==> config.mk <==
export PLATFORM = ihp-sg13g2
export DESIGN_NAME = ifetch_unit
export DESIGN_NICKNAME = d
export VERILOG_FILES = /design/src/rtl/ifetch_unit.sv
export SDC_FILE = /design/constraint.sdc
export NUM_CORES = 1
export LEC_CHECK = 0
export BUFFER_PORTS_ARGS = -buffer_cell sg13g2_buf_2
export CAP_MARGIN = 20
export CORE_MARGIN = 24
export CORE_UTILIZATION = 55
export CTS_CLUSTER_SIZE = 7
export DETAILED_ROUTE_END_ITERATION = 6
export PLACE_DENSITY = 0.95
export RECOVER_POWER = 100
export SLEW_MARGIN = 20
export SYNTH_ARGS = -nofsm -noshare
export SYNTH_HDL_FRONTEND = slang
export SYNTH_SLANG_ARGS = --single-unit
==> constraint.sdc <==
create_clock -name clk -period 1.6 [get_ports clk]
set_input_delay 0.08 -clock clk [delete_from_list [all_inputs] [get_ports clk]]
set_output_delay 0.08 -clock clk [all_outputs]
set_load 0.1 [all_outputs]
==> src/rtl/ifetch_unit.sv <==
// Instruction fetch sequencer.
// Samples the PC, issues a memory read, waits for mem_ready, latches the
// returned word into ir, pulses pc_en with the incremented address, and holds
// the instruction until decode acknowledges it. A watchdog raises a sticky
// fault if memory does not answer within TIMEOUT wait cycles.
//
// Ports:
//   clk, reset            clock (rising edge), async active-low reset
//   pc_q                  current PC value
//   fetch_req, flush      fetch request / abort outstanding fetch
//   ir_ack                decode consumed ir
//   fault_clr             clears the sticky fault
//   mem_rdata, mem_ready  memory read data and its valid strobe
//   mem_addr, mem_rd      registered read address and read strobe
//   ir, ir_valid          instruction register and its valid flag
//   pc_en, next_pc        one-cycle PC load enable and the value to load
//   busy, fault           not-idle indicator and sticky timeout flag
module ifetch_unit #(
  parameter int unsigned ADDR_W  = 16,
  parameter int unsigned DATA_W  = 16,
  parameter int unsigned TIMEOUT = 16
) (
  input  logic              clk,
  input  logic              reset,
  input  logic [ADDR_W-1:0] pc_q,
  input  logic              fetch_req,
  input  logic              flush,
  input  logic              ir_ack,
  input  logic              fault_clr,
  input  logic [DATA_W-1:0] mem_rdata,
  input  logic              mem_ready,
  output logic [ADDR_W-1:0] mem_addr,
  output logic              mem_rd,
  output logic [DATA_W-1:0] ir,
  output logic              ir_valid,
  output logic              pc_en,
  output logic [ADDR_W-1:0] next_pc,
  output logic              busy,
  output logic              fault
);

  // Counter only needs to reach TIMEOUT-1.
  localparam int unsigned CNT_W = (TIMEOUT > 2) ? $clog2(TIMEOUT) : 1;
  localparam logic [CNT_W-1:0] CNT_LAST = CNT_W'(TIMEOUT - 1);

  typedef enum logic [1:0] {
    S_IDLE  = 2'd0,
    S_WAIT  = 2'd1,
    S_DONE  = 2'd2,
    S_FAULT = 2'd3
  } state_t;

  state_t            state_q, state_d;
  logic [CNT_W-1:0]  cnt_q, cnt_d;
  logic [ADDR_W-1:0] mem_addr_q, mem_addr_d;
  logic              mem_rd_q, mem_rd_d;
  logic [DATA_W-1:0] ir_q, ir_d;
  logic              ir_valid_q, ir_valid_d;
  logic              pc_en_q, pc_en_d;
  logic [ADDR_W-1:0] next_pc_q, next_pc_d;
  logic              busy_q, busy_d;
  logic              fault_q, fault_d;

  // State and output registers.
  always_ff @(posedge clk or negedge reset) begin
    if (!reset) begin
      state_q    <= S_IDLE;
      cnt_q      <= '0;
      mem_addr_q <= '0;
      mem_rd_q   <= 1'b0;
      ir_q       <= '0;
      ir_valid_q <= 1'b0;
      pc_en_q    <= 1'b0;
      next_pc_q  <= '0;
      busy_q     <= 1'b0;
      fault_q    <= 1'b0;
    end else begin
      state_q    <= state_d;
      cnt_q      <= cnt_d;
      mem_addr_q <= mem_addr_d;
      mem_rd_q   <= mem_rd_d;
      ir_q       <= ir_d;
      ir_valid_q <= ir_valid_d;
      pc_en_q    <= pc_en_d;
      next_pc_q  <= next_pc_d;
      busy_q     <= busy_d;
      fault_q    <= fault_d;
    end
  end

  // Next-state and registered-output logic.
  always_comb begin
    state_d    = state_q;
    cnt_d      = cnt_q;
    mem_addr_d = mem_addr_q;
    mem_rd_d   = mem_rd_q;
    ir_d       = ir_q;
    ir_valid_d = ir_valid_q;
    pc_en_d    = 1'b0;
    next_pc_d  = next_pc_q;
    fault_d    = fault_q;

    case (state_q)
      S_IDLE: begin
        if (fetch_req) begin
          mem_addr_d = pc_q;
          mem_rd_d   = 1'b1;
          cnt_d      = '0;
          state_d    = S_WAIT;
        end
      end
      S_WAIT: begin
        // Flush beats ready, and ready beats the watchdog.
        if (flush) begin
          mem_rd_d = 1'b0;
          state_d  = S_IDLE;
        end else if (mem_ready) begin
          ir_d       = mem_rdata;
          ir_valid_d = 1'b1;
          pc_en_d    = 1'b1;
          next_pc_d  = ADDR_W'(mem_addr_q + ADDR_W'(1));
          mem_rd_d   = 1'b0;
          state_d    = S_DONE;
        end else if (cnt_q == CNT_LAST) begin
          fault_d  = 1'b1;
          mem_rd_d = 1'b0;
          state_d  = S_FAULT;
        end else begin
          cnt_d = CNT_W'(cnt_q + CNT_W'(1));
        end
      end
      S_DONE: begin
        if (ir_ack || flush) begin
          ir_valid_d = 1'b0;
          state_d    = S_IDLE;
        end
      end
      S_FAULT: begin
        if (fault_clr) begin
          fault_d = 1'b0;
          state_d = S_IDLE;
        end
      end
      default: state_d = S_IDLE;
    endcase

    busy_d = (state_d != S_IDLE);
  end

  assign mem_addr = mem_addr_q;
  assign mem_rd   = mem_rd_q;
  assign ir       = ir_q;
  assign ir_valid = ir_valid_q;
  assign pc_en    = pc_en_q;
  assign next_pc  = next_pc_q;
  assign busy     = busy_q;
  assign fault    = fault_q;

endmodule

# Word level (Yosys, flattened, before mapping)
# Cells that the tools add are included.
# totals
register_bits	59
latchBits	0
ramBits	0
romBits	0
inputBits	39
out_inout_bits	53
elab_cells	67
mem_count	0
# op_classes
add_sub_neg	2
mul	0
div_mod_pow	0
order_cmp	0
eq_ne	13
shifts	0
mux	29
bitwise_logic	1
reduce_logical	12
# op_table
op	count
$add 16x1->16 const B	1
$mux 4	4
$ne 2x2->1 const B	8
$mux 1	14
$mux 2	6
$reduce_and 5->1	2
$pmux 2 s4	1
$pmux 4 s2	1
$reduce_bool 2->1	4
$pmux 1 s2	3
$reduce_and 3->1	2
$add 4x1->4 const B	1
$eq 2x2->1 const B	2
$eq 4x4->1 const B	1
$ne 4x4->1 const B	1
$reduce_and 4->1	1
$eq 2x1->1 const B	1
$logic_not 2->1	1
$reduce_and 2->1	1
$logic_or 1x1->1	1
$not 1->1	1

# Depth between registers and ports, before layout
# Gate-level depths: netlist (run 1).
# depth
word_depth	6
mapped_depth	7
depth_no_buf	5

# Least setup slack after synthesis (run 1)
# Ideal clock, no wire load.
# synth_timing
path_kind	register to register
from	reg mem_addr_q[1], in the netlist mem_addr[1]
to	reg next_pc_q[13], in the netlist next_pc[13]
arrival_ps	1176
setup_slack_ps	299
path_stages_with_launch	6
path_buffers	1
synth_period_minus_slack_ps	1301
cell_sequence	dfrbpq_1 nand4_1 buf_4 nor4_1 xnor2_1 a21oi_1
# synth_between
elab_chain_cells	1
# synth_lines
element	line	rtl
start, declared	55	logic [ADDR_W-1:0] mem_addr_q, mem_addr_d;
start signal, assigned	80	mem_addr_q <= mem_addr_d;
$add 16x1->16	121	next_pc_d = ADDR_W'(mem_addr_q + ADDR_W'(1));
end signal, assigned	85	next_pc_q <= next_pc_d;
end, declared	60	logic [ADDR_W-1:0] next_pc_q, next_pc_d;
# No other way between the ends.
# A chain may end at the register's enable or synchronous reset.

# Final worst setup path (run 1)
# layout_timing
from	reg mem_addr_q[0], in the netlist mem_addr[0]
to	reg next_pc_q[10], in the netlist next_pc[10]
# Same word-level chain as after synthesis.

==> results.cfg, run 1 <==
[status]
outcome = complete, but fails checks
violations = max-fanout violations

[clocking]
cts_resized = 0
clockBufferDepth = 2
clock_sinks = 59
holdBufCountCts = 37
htree_levels = 4
cts_made_buffers = 17
cts_root_buffer = buf_4
clk_latency_ns = 0.33
clk_pin_slew_ns = 0.03
postCtsSetupBuffers = 0
cts_tree = done

[synthesis]
syn_avg_cell_area_um2 = 21.4
synth_comb_area_leader = simple AND/OR/NAND/NOR gates
synthSimpleGateAreaFrac = 0.123
yosys-mux-area-fraction = 0.117
synth_compound_area_frac = 0.0694
yosysTopAreaCell = dfrbpq_1
synth_cell_types = 30
synth_seq_area_share = 0.601
netlist_area_mm2 = 0.00481
synth-xor-area-share = 0.0423
synth_cells = 225
syn_nets = 264
ys.flop_type = dfrbpq_1
synth_seq_cells = 59
yosysWarningCount = 1
synth_area_leaders = dfrbpq_1 60%, mux2_1 11%, a21oi_1 3.4%, xnor2_1 3.0%, o21ai_1 2.8%
yosysTopAreaCellShare = 0.601

[timing]
rsz0062_at_grt = false
period_needed_ns = 1.31
fmax_ghz = 0.761
finClkSkew_ns = 0.00331
drv_fanout = 1
setup_tns_ns = 0
timing.final.crit_share = 0.821
drv_slew = 0
finalHoldViolCount = 0
finalSetupViolations = 0
worstMarginPinSlew_ns = 0.454
relSlewSlack = 0.819

[worst_setup_path]
end_kind = register
path_cells = nand4_1 > nor4_1 > xnor2_1 > a21oi_1
crit_buf_inv = 0
startpoint_type = register
max_stage_delay_ns = 0.40
critPathRequiredTime_ns = 1.80
critical_path.slowest_cell = nand4_1
arrival_ns = 1.52
crit_fanout = 8
worstSetupPathType = register to register
crit_family = simple AND/OR/NAND/NOR gates

[pwr]
p_total_w = 0.00729
p_leak_nw = 180
vdd_ir_drop_max_uv = 9100
powerDensity_mw_per_mm2 = 1120

[cells_and_area]
layout_commonest_cell = buf_1
synthToLayoutAreaGrowth_pct = 35.1
diodes = 0
final_net_count = 418
drive_above_1_share = 0.141
layout_common_cells = 72 x buf_1, 59 x dfrbpq_1, 37 x dlygate4sd3_1
layout.cells.non_filler = 382

[floorplanning]
rows = 24
die_h_um = 142
coreArea_mm2 = 0.00845
ioPinCount = 92
start_util = 0.569
die-area_mm2 = 0.0200
dieWidth_um = 142
tapCellCount = 0

[hold_path]
hold_class = input pin to register

[route]
wl_per_cell_um = 30.2
num_vias = 2277
routed_wl_mm = 11.6
route.metal3.wl_mm = 5.22
metal2_length_mm = 5.99
drt_iter0_markers = 190
first_pass_iters = 4
drc = 0
via_per_inst = 5.96
drtAntennaViolNets = 0
metal4_length_um = 335

[global_routing]
grt_pass1_wl_mm = 17.4
antenna_found_initial = 0
grt_pass1_vias = 2285
grt_max_degree = 17
overflow = 0
gr-usage-all-layers = 0.0815

[placed_design]
hpwl_mm = 7.86
placedCellCount = 323
finalWeightedCongestion = 0.574
numPortBuffers = 91

[job]
maxCapViolCount = 0
[per-layer routing]
metal | GRT usage | share of wire | up-vias
Metal3 | 0.127 | 0.45 | 54
Metal5 | 0 | 0 | -
Metal4 | 0.00211 | 0.029 | 0
Metal1 | - | - | 1140
Metal2 | 0.206 | 0.52 | 1083
[cells by family after synthesis]
| family | after synthesis |
|---|---|
| and+or+nand+nor | 66 |
| DFF | 59 |
| AOI/OAI and AO/OA | 36 |
| muxes | 31 |
| buffers and inverters | 19 |
| xor gates and xnor gates | 14 |
[synth_stat cells, types with 3 or more instances]
cell / instances
xnor2_1: 10
nand2b_1: 3
nand3_1: 7
xor2_1: 4
o21ai_1: 15
nand2_1: 12
nand4_1: 4
buf_8: 4
buf_4: 3
dfrbpq_1: 59
nor3_1: 3
mux2_1: 30
a21oi_1: 18
nor4_1: 5
inv_1: 8
or2_1: 3
nor2_1: 18
[final timing paths]
path	start	endpoint	slack [ns]	depth (start not counted)
max in group asynchronous	reset	next_pc[5]$_DFFE_PN0P_	0.68	4
worst min register to register	next_pc[0]$_DFFE_PN0P_	next_pc[0]$_DFFE_PN0P_	0.29	2
worst max-delay path	mem_addr[0]$_DFFE_PN0P_	next_pc[10]$_DFFE_PN0P_	0.29	4
worst max register to register	mem_addr[0]$_DFFE_PN0P_	next_pc[10]$_DFFE_PN0P_	0.29	4
worst min-delay path	fetch_req	mem_rd$_DFFE_PN0P_	0.04	4
min in group asynchronous	reset	mem_addr[12]$_DFFE_PN0P_	0.39	2
[metrics by stage]
stage / setup WS [ns] / hold WS, ns / utilization / instance area (um^2)
after floorplan: 0.299 / 0.176 / - / 4810
after CTS: 0.309 / 0.0244 / 0.783 / 6620
after global routing: 0.215 / 0.0359 / 0.769 / 6500
after global placement: 0.434 / 0.243 / 0.662 / 5590
final: 0.286 / 0.0400 / 0.769 / 6500
after detailed placement: 0.348 / 0.246 / 0.662 / 5590
[area by class of cell]
type                    count  area (um^2)
multi-input cells         147         1690
flip-flops and latches     59         2890
clock buffers              17          392
fillers                   332         1950
repair buffers            145         1450
inverters                   9         49.0
clock inverters             5         27.2
[power by group]
group / switching (W) / internal [W]
combinational: 0.00245 / 0.000574
sequential: 0.000299 / 0.00278
clock: 0.000427 / 0.000760
total: 0.00318 / 0.00411
[worst register-to-register path, stage delays in order (launching register included)]
cell	delay [ns]
dfrbpq_1	0.27
nand4_1	0.40
nor4_1	0.29
xnor2_1	0.15
a21oi_1	0.08
[registers in the layout, indices dropped and copies added, names as in the netlist]
register and count:
ir 16, mem_addr 16, next_pc 16, cnt_q 4, state_q 2, busy 1
fault 1, ir_valid 1, mem_rd 1, pc_en 1
(Power assumes the default switching activity.)
==> run 2: changes to the inputs <==
- CORE_UTILIZATION: 55 -> 51
- PLACE_DENSITY: 0.95 -> 0.92
- clock period: 1.6 -> 1.3 ns (I/O delays scaled with it)
==> run 2 against run 1 <==
  * The run still ends with max-fanout violations unresolved
  * Wire length down 5.4%
  * Critical path depth stayed put
  * Flip-flop and latch count unchanged
  * Clock power is 33% higher
  * Core utilization is 4.7 points lower
  * Hold slack lost 0.027 ns
  * Highest routed layer unchanged
==> results.cfg, run 2 (synthesis results as in run 1) <==
[timing]
finalHoldViolCount = 0
setup_slack_ns = 0.110
drv_slew = 0
finClkSkew_ns = 0.00476
drv_fanout = 1
worstMarginPinSlew_ns = 0.455
setup_tns_ns = 0
finalSetupViolations = 0
fmax_ghz = 0.841
rsz0062_at_grt = false
relSlewSlack = 0.819
timing.final.crit_share = 0.915
period_needed_ns = 1.19

[worst_setup_path]
startpoint_type = register
worstSetupPathType = register to register
path_cells = nor2b_2 > nand2b_1 > o21ai_1 > dlygate4sd3_1
end_kind = register
crit_buf_inv = 1
critical_path.slowest_cell = dlygate4sd3_1
max_stage_delay_ns = 0.40
arrival_ns = 1.40
critPathRequiredTime_ns = 1.51
crit_fanout = 8
crit_family = buffers and inverters

[clocking]
clk_pin_slew_ns = 0.03
htree_levels = 4
cts_made_buffers = 17
cts_tree = done
postCtsSetupBuffers = 0
cts_root_buffer = buf_4
clockBufferDepth = 2
clk_latency_ns = 0.33
clock_sinks = 59

[placed_design]
placed_area_mm2 = 0.00563
pre_cts_ws_ns = 0.187
numPortBuffers = 91
hpwl_mm = 7.98
finalWeightedCongestion = 0.553

[cells_and_area]
diodes = 0
synthToLayoutAreaGrowth_pct = 37.5
layout_common_cells = 83 x buf_1, 58 x dfrbpq_1, 38 x buf_2
drive_above_1_share = 0.149
stdcell_area_mm2 = 0.00661
final_net_count = 421
layout_commonest_cell = buf_1

[route]
drt_iter0_markers = 173
routed_wl_mm = 10.9
num_vias = 2237
wl_per_cell_um = 27.7
drc = 0
via_per_inst = 5.66
first_pass_iters = 4
drtAntennaViolNets = 0

[global_routing]
overflow = 0
gr-usage-all-layers = 0.0735
grt_max_degree = 17
grt_pass1_vias = 2406
antenna_found_initial = 0
grt_pass1_wl_mm = 16.9

[floorplanning]
die-area_mm2 = 0.0211
dieWidth_um = 145
rows = 25
ioPinCount = 92
tapCellCount = 0
die_h_um = 145
start_util = 0.525
coreArea_mm2 = 0.00916

[pwr]
powerDensity_mw_per_mm2 = 1370
p_leak_nw = 211
power_switching_w = 0.00388
p_seq_frac = 0.417
p_total_w = 0.00904
p_sw_frac = 0.429
clockPowerShare = 0.175
p_int_w = 0.00517
pwr-share-comb = 0.408
vdd_ir_drop_max_uv = 20500

[status]
outcome = complete, but fails checks
violations = max-fanout violations

[hold_path]
hold_class = input pin to register

[job]
maxCapViolCount = 0
run 2: final cells by class:
type / instances / area, um^2
Sequential cell: 59 / 2890
Inverter: 9 / 61.7
Timing Repair Buffer: 148 / 1480
Clock inverter: 5 / 27.2
Clock buffer: 27 / 464
Multi-Input combinational cell: 147 / 1690
Fill cell: 422 / 2550
run 2: path summary, 6_finish.rpt:
path / startpoint / to / slack [ns] / cells past startpoint
worst max-delay path: state_q[0]$_DFF_PN0_ / state_q[1]$_DFF_PN0_ / 0.11 / 4
worst min-delay path: fetch_req / mem_rd$_DFFE_PN0P_ / 0.01 / 4
worst max register to register: state_q[0]$_DFF_PN0_ / state_q[1]$_DFF_PN0_ / 0.11 / 4
worst min register to register: next_pc[0]$_DFFE_PN0P_ / next_pc[0]$_DFFE_PN0P_ / 0.29 / 2
max in group asynchronous: reset / next_pc[11]$_DFFE_PN0P_ / 0.35 / 4
min in group asynchronous: reset / mem_addr[7]$_DFFE_PN0P_ / 0.44 / 2
run 2: what timing repair did:
item                                    4_1_cts  5_1_grt
hold endpoints to repair                     39        0
resized for setup                             0        0
endpoints found under the setup margin        0        0
hold buffers                                 37        0
run 2: power by group through the flow:
stage / registers, W / clock network [W] / logic (W)
4_1_cts: 0.00378 / 0.00159 / 0.00388
5_1_grt: 0.00385 / 0.00169 / 0.00387
2_1_floorplan: 0.00610 / 0 / 0.000662
3_5_place_dp: 0.00380 / 0 / 0.00380
6_report: 0.00377 / 0.00158 / 0.00369
3_3_place_gp: 0.00376 / 0 / 0.00377
run 2: worst min-delay path, stage by stage:
cell and delay [ns]:
buf_2 0.06, nor2b_1 0.07, a21oi_1 0.07, a21oi_1 0.04
run 2: layer usage:
layer | vias to the layer above | wire [um] | global-route usage | part of all wire
Metal5 | - | 0 | 0 | 0
Metal4 | 0 | 326 | 0.00172 | 0.030
Metal3 | 56 | 4370 | 0.102 | 0.40
Metal2 | 1021 | 6230 | 0.202 | 0.57
Metal1 | 1160 | - | - | -
run 2: metrics by stage:
step	util	instances	hold WS [ns]
finish	0.722	395	0.0127
global route	0.722	395	0.00758
CTS	0.734	395	0.00791
detailed placement	0.614	326	0.234
global placement	0.614	326	0.229
floorplan	-	225	0.161
==> run 3: changes to the inputs <==
- ABC_AREA: default -> 1
- PLACE_DENSITY: 0.92 -> 0.93
==> run 3 against run 2 <==
  * The flow finishes with violations (max-fanout violations, negative setup slack)
  * Synthesized area shrank 3.9%
  * Global-route usage rose by 0.66 points
  * Fmax decreased by 15%
  * Cell count rose by 10%
  * Register-to-register slack got worse by 0.21 ns
  * Largest power group is now combinational cells
==> results.cfg, run 3 <==
[clocking]
clk_pin_slew_ns = 0.03
clockBufferDepth = 2
clock_sinks = 59
htree_levels = 4
cts_root_buffer = buf_4
cts_tree = done
clk_latency_ns = 0.33
cts_made_buffers = 17

[synthesis]
ys.flop_type = dfrbpq_1
synth_cell_types = 24
syn_nets = 284
yosysTopAreaCellShare = 0.626
netlist_area_mm2 = 0.00462
syn_avg_cell_area_um2 = 18.9
yosysTopAreaCell = dfrbpq_1
synth_seq_cells = 59
yosysWarningCount = 1
synth_area_leaders = dfrbpq_1 63%, mux2_1 7.9%, nand2_1 5.2%, o21ai_1 5.1%, inv_1 4.2%
ys_top_cells_by_count = 59 x dfrbpq_1, 36 x inv_1, 33 x nand2_1
synth_seq_area_share = 0.626
synth_most_common_cell = dfrbpq_1
synth_cells = 245

[worst_setup_path]
crit_family = simple AND/OR/NAND/NOR gates
crit_fanout = 4
worstSetupPathType = register to register
path_cells = nand2_2 > nor3_2 > nand4_1 > nor3_2 > nand4_1 > nor3_2 > nand2_1 > nand2_1 > nand3_1 > nand2_1
worstSetupPathDepth = 10
max_stage_delay_ns = 0.20
critPathRequiredTime_ns = 1.51
startpoint_type = register
r2r_slack_ns = -0.10
end_kind = register
worstRegToRegCells = 10
arrival_ns = 1.61
crit_buf_inv = 0
critical_path.slowest_cell = nor3_2

[pwr]
p_leak_nw = 177
powerDensity_mw_per_mm2 = 1390
vdd_ir_drop_max_uv = 15300

[timing]
rsz0062_at_grt = true
fmax_ghz = 0.714
drv_fanout = 1
hold_ws_ns = 0.0679
period_needed_ns = 1.40
worstMarginPinSlew_ns = 0.454
finClkSkew_ns = 0.00454
setup_slack_ns = -0.101
relSlewSlack = 0.819
timing.final.crit_share = 1.08
drv_slew = 0
finalSetupViolations = 4
finalHoldViolCount = 0

[route]
via_per_inst = 5.43
num_vias = 2362
routed_wl_mm = 11.7
wl_per_cell_um = 26.8
drtAntennaViolNets = 0
drc = 0
drt_iter0_markers = 130
first_pass_iters = 4

[placed_design]
numPortBuffers = 91
hpwl_mm = 8.26
finalWeightedCongestion = 0.545
placedCellCount = 360

[global_routing]
gr-usage-all-layers = 0.0801
grt_max_degree = 17
grt_pass1_vias = 2428
grt_pass1_wl_mm = 17.5
overflow = 0
antenna_found_initial = 0

[status]
outcome = complete, but fails checks
violations = max-fanout violations, negative setup slack

[floorplanning]
die_h_um = 143
die-area_mm2 = 0.0205
dieWidth_um = 143
ioPinCount = 92
start_util = 0.536
tapCellCount = 0
coreArea_mm2 = 0.00862
rows = 24

[cells_and_area]
drive_above_1_share = 0.166
layout_common_cells = 97 x buf_1, 52 x dfrbpq_1, 40 x buf_2
synthToLayoutAreaGrowth_pct = 44.3
layout.cells.non_filler = 435
diodes = 0
final_net_count = 461
layout_commonest_cell = buf_1

[hold_path]
whs_path_depth = 5
hold_class = input pin to register

[job]
maxCapViolCount = 0
[run 3: cell count changes in the layout (fill, tap and decap cells not counted), sizes merged, moves of 4 or more]
cell / change
nand3: +6
inv: +28
mux2: -10
a21oi: -8
nor4: -4
o21ai: +11
xnor2: -6
nand2: +22
nor3: +5
buf: +16
[run 3: per-layer routing]
metal,wire [um],track usage,part of all wire
Metal5,3,0,0.00026
Metal4,365,0,0.031
Metal3,5220,0.126,0.45
Metal2,6090,0.203,0.52
[run 3: final timing paths]
kind,startpoint,endpoint
setup / recovery,mem_addr[1]$_DFFE_PN0P_,next_pc[15]$_DFFE_PN0P_
max in group asynchronous,reset,ir[11]$_DFFE_PN0P_
hold / removal,mem_ready,next_pc[7]$_DFFE_PN0P_
min in group asynchronous,reset,mem_addr[11]$_DFFE_PN0P_
hold reg to reg,next_pc[2]$_DFFE_PN0P_,next_pc[2]$_DFFE_PN0P_
setup reg to reg,mem_addr[1]$_DFFE_PN0P_,next_pc[15]$_DFFE_PN0P_
[run 3: cells by family after synthesis]
kind of cell              count (synthesis)  synth area share
DFF                                      59             0.626
xor gates and xnor gates                  5            0.0157
AOI/OAI and AO/OA                        36            0.0707
muxes                                    21            0.0829
and+or+nand+nor                          80             0.145
buffers and inverters                    44            0.0601
[run 3: power breakdown]
| group | internal [W] | total, W | switching [W] |
|---|---|---|---|
| registers | 0.00352 | 0.00381 | 0.000293 |
| logic | 0.000700 | 0.00389 | 0.00319 |
| clock network | 0.00102 | 0.00157 | 0.000548 |
| total | 0.00524 | 0.00927 | 0.00403 |
[run 3: layout make-up]
type                       count  area (um^2)
fill                         364         1950
clock buffer                  27          464
multi-input combinational    142         1450
inverter                      37          207
clock inverter                 5         27.2
timing repair buffer         165         1610
sequential                    59         2900
[run 3: tightest hold or removal path: cells and delay by family]
family / cells / cell delay [ns]
buffers and inverters: 2 / 0.13
AO/OA/AOI/OAI: 1 / 0.04
AND/OR/NAND/NOR: 2 / 0.12
[run 3: timing repair]
item	4_1_cts	5_1_grt
pin swaps	0	2
setup buffers	2	4
endpoints found under the setup margin	2	16
hold buffers	37	1
resized for setup	2	5
hold endpoints to repair	38	1
[run 3: stage by stage]
step                utilization  total power [W]  cell area, um^2  setup WS [ns]  TNS, ns
global route              0.773          0.00963             6670         -0.224   -0.652
global placement          0.651          0.00771             5610         0.0717        0
detailed placement        0.651          0.00778             5610        -0.0318  -0.0318
finish                    0.773          0.00927             6670         -0.101   -0.256
floorplan                     -          0.00688             4630         -0.252   -0.793
CTS                       0.780          0.00944             6730        -0.0369  -0.0369
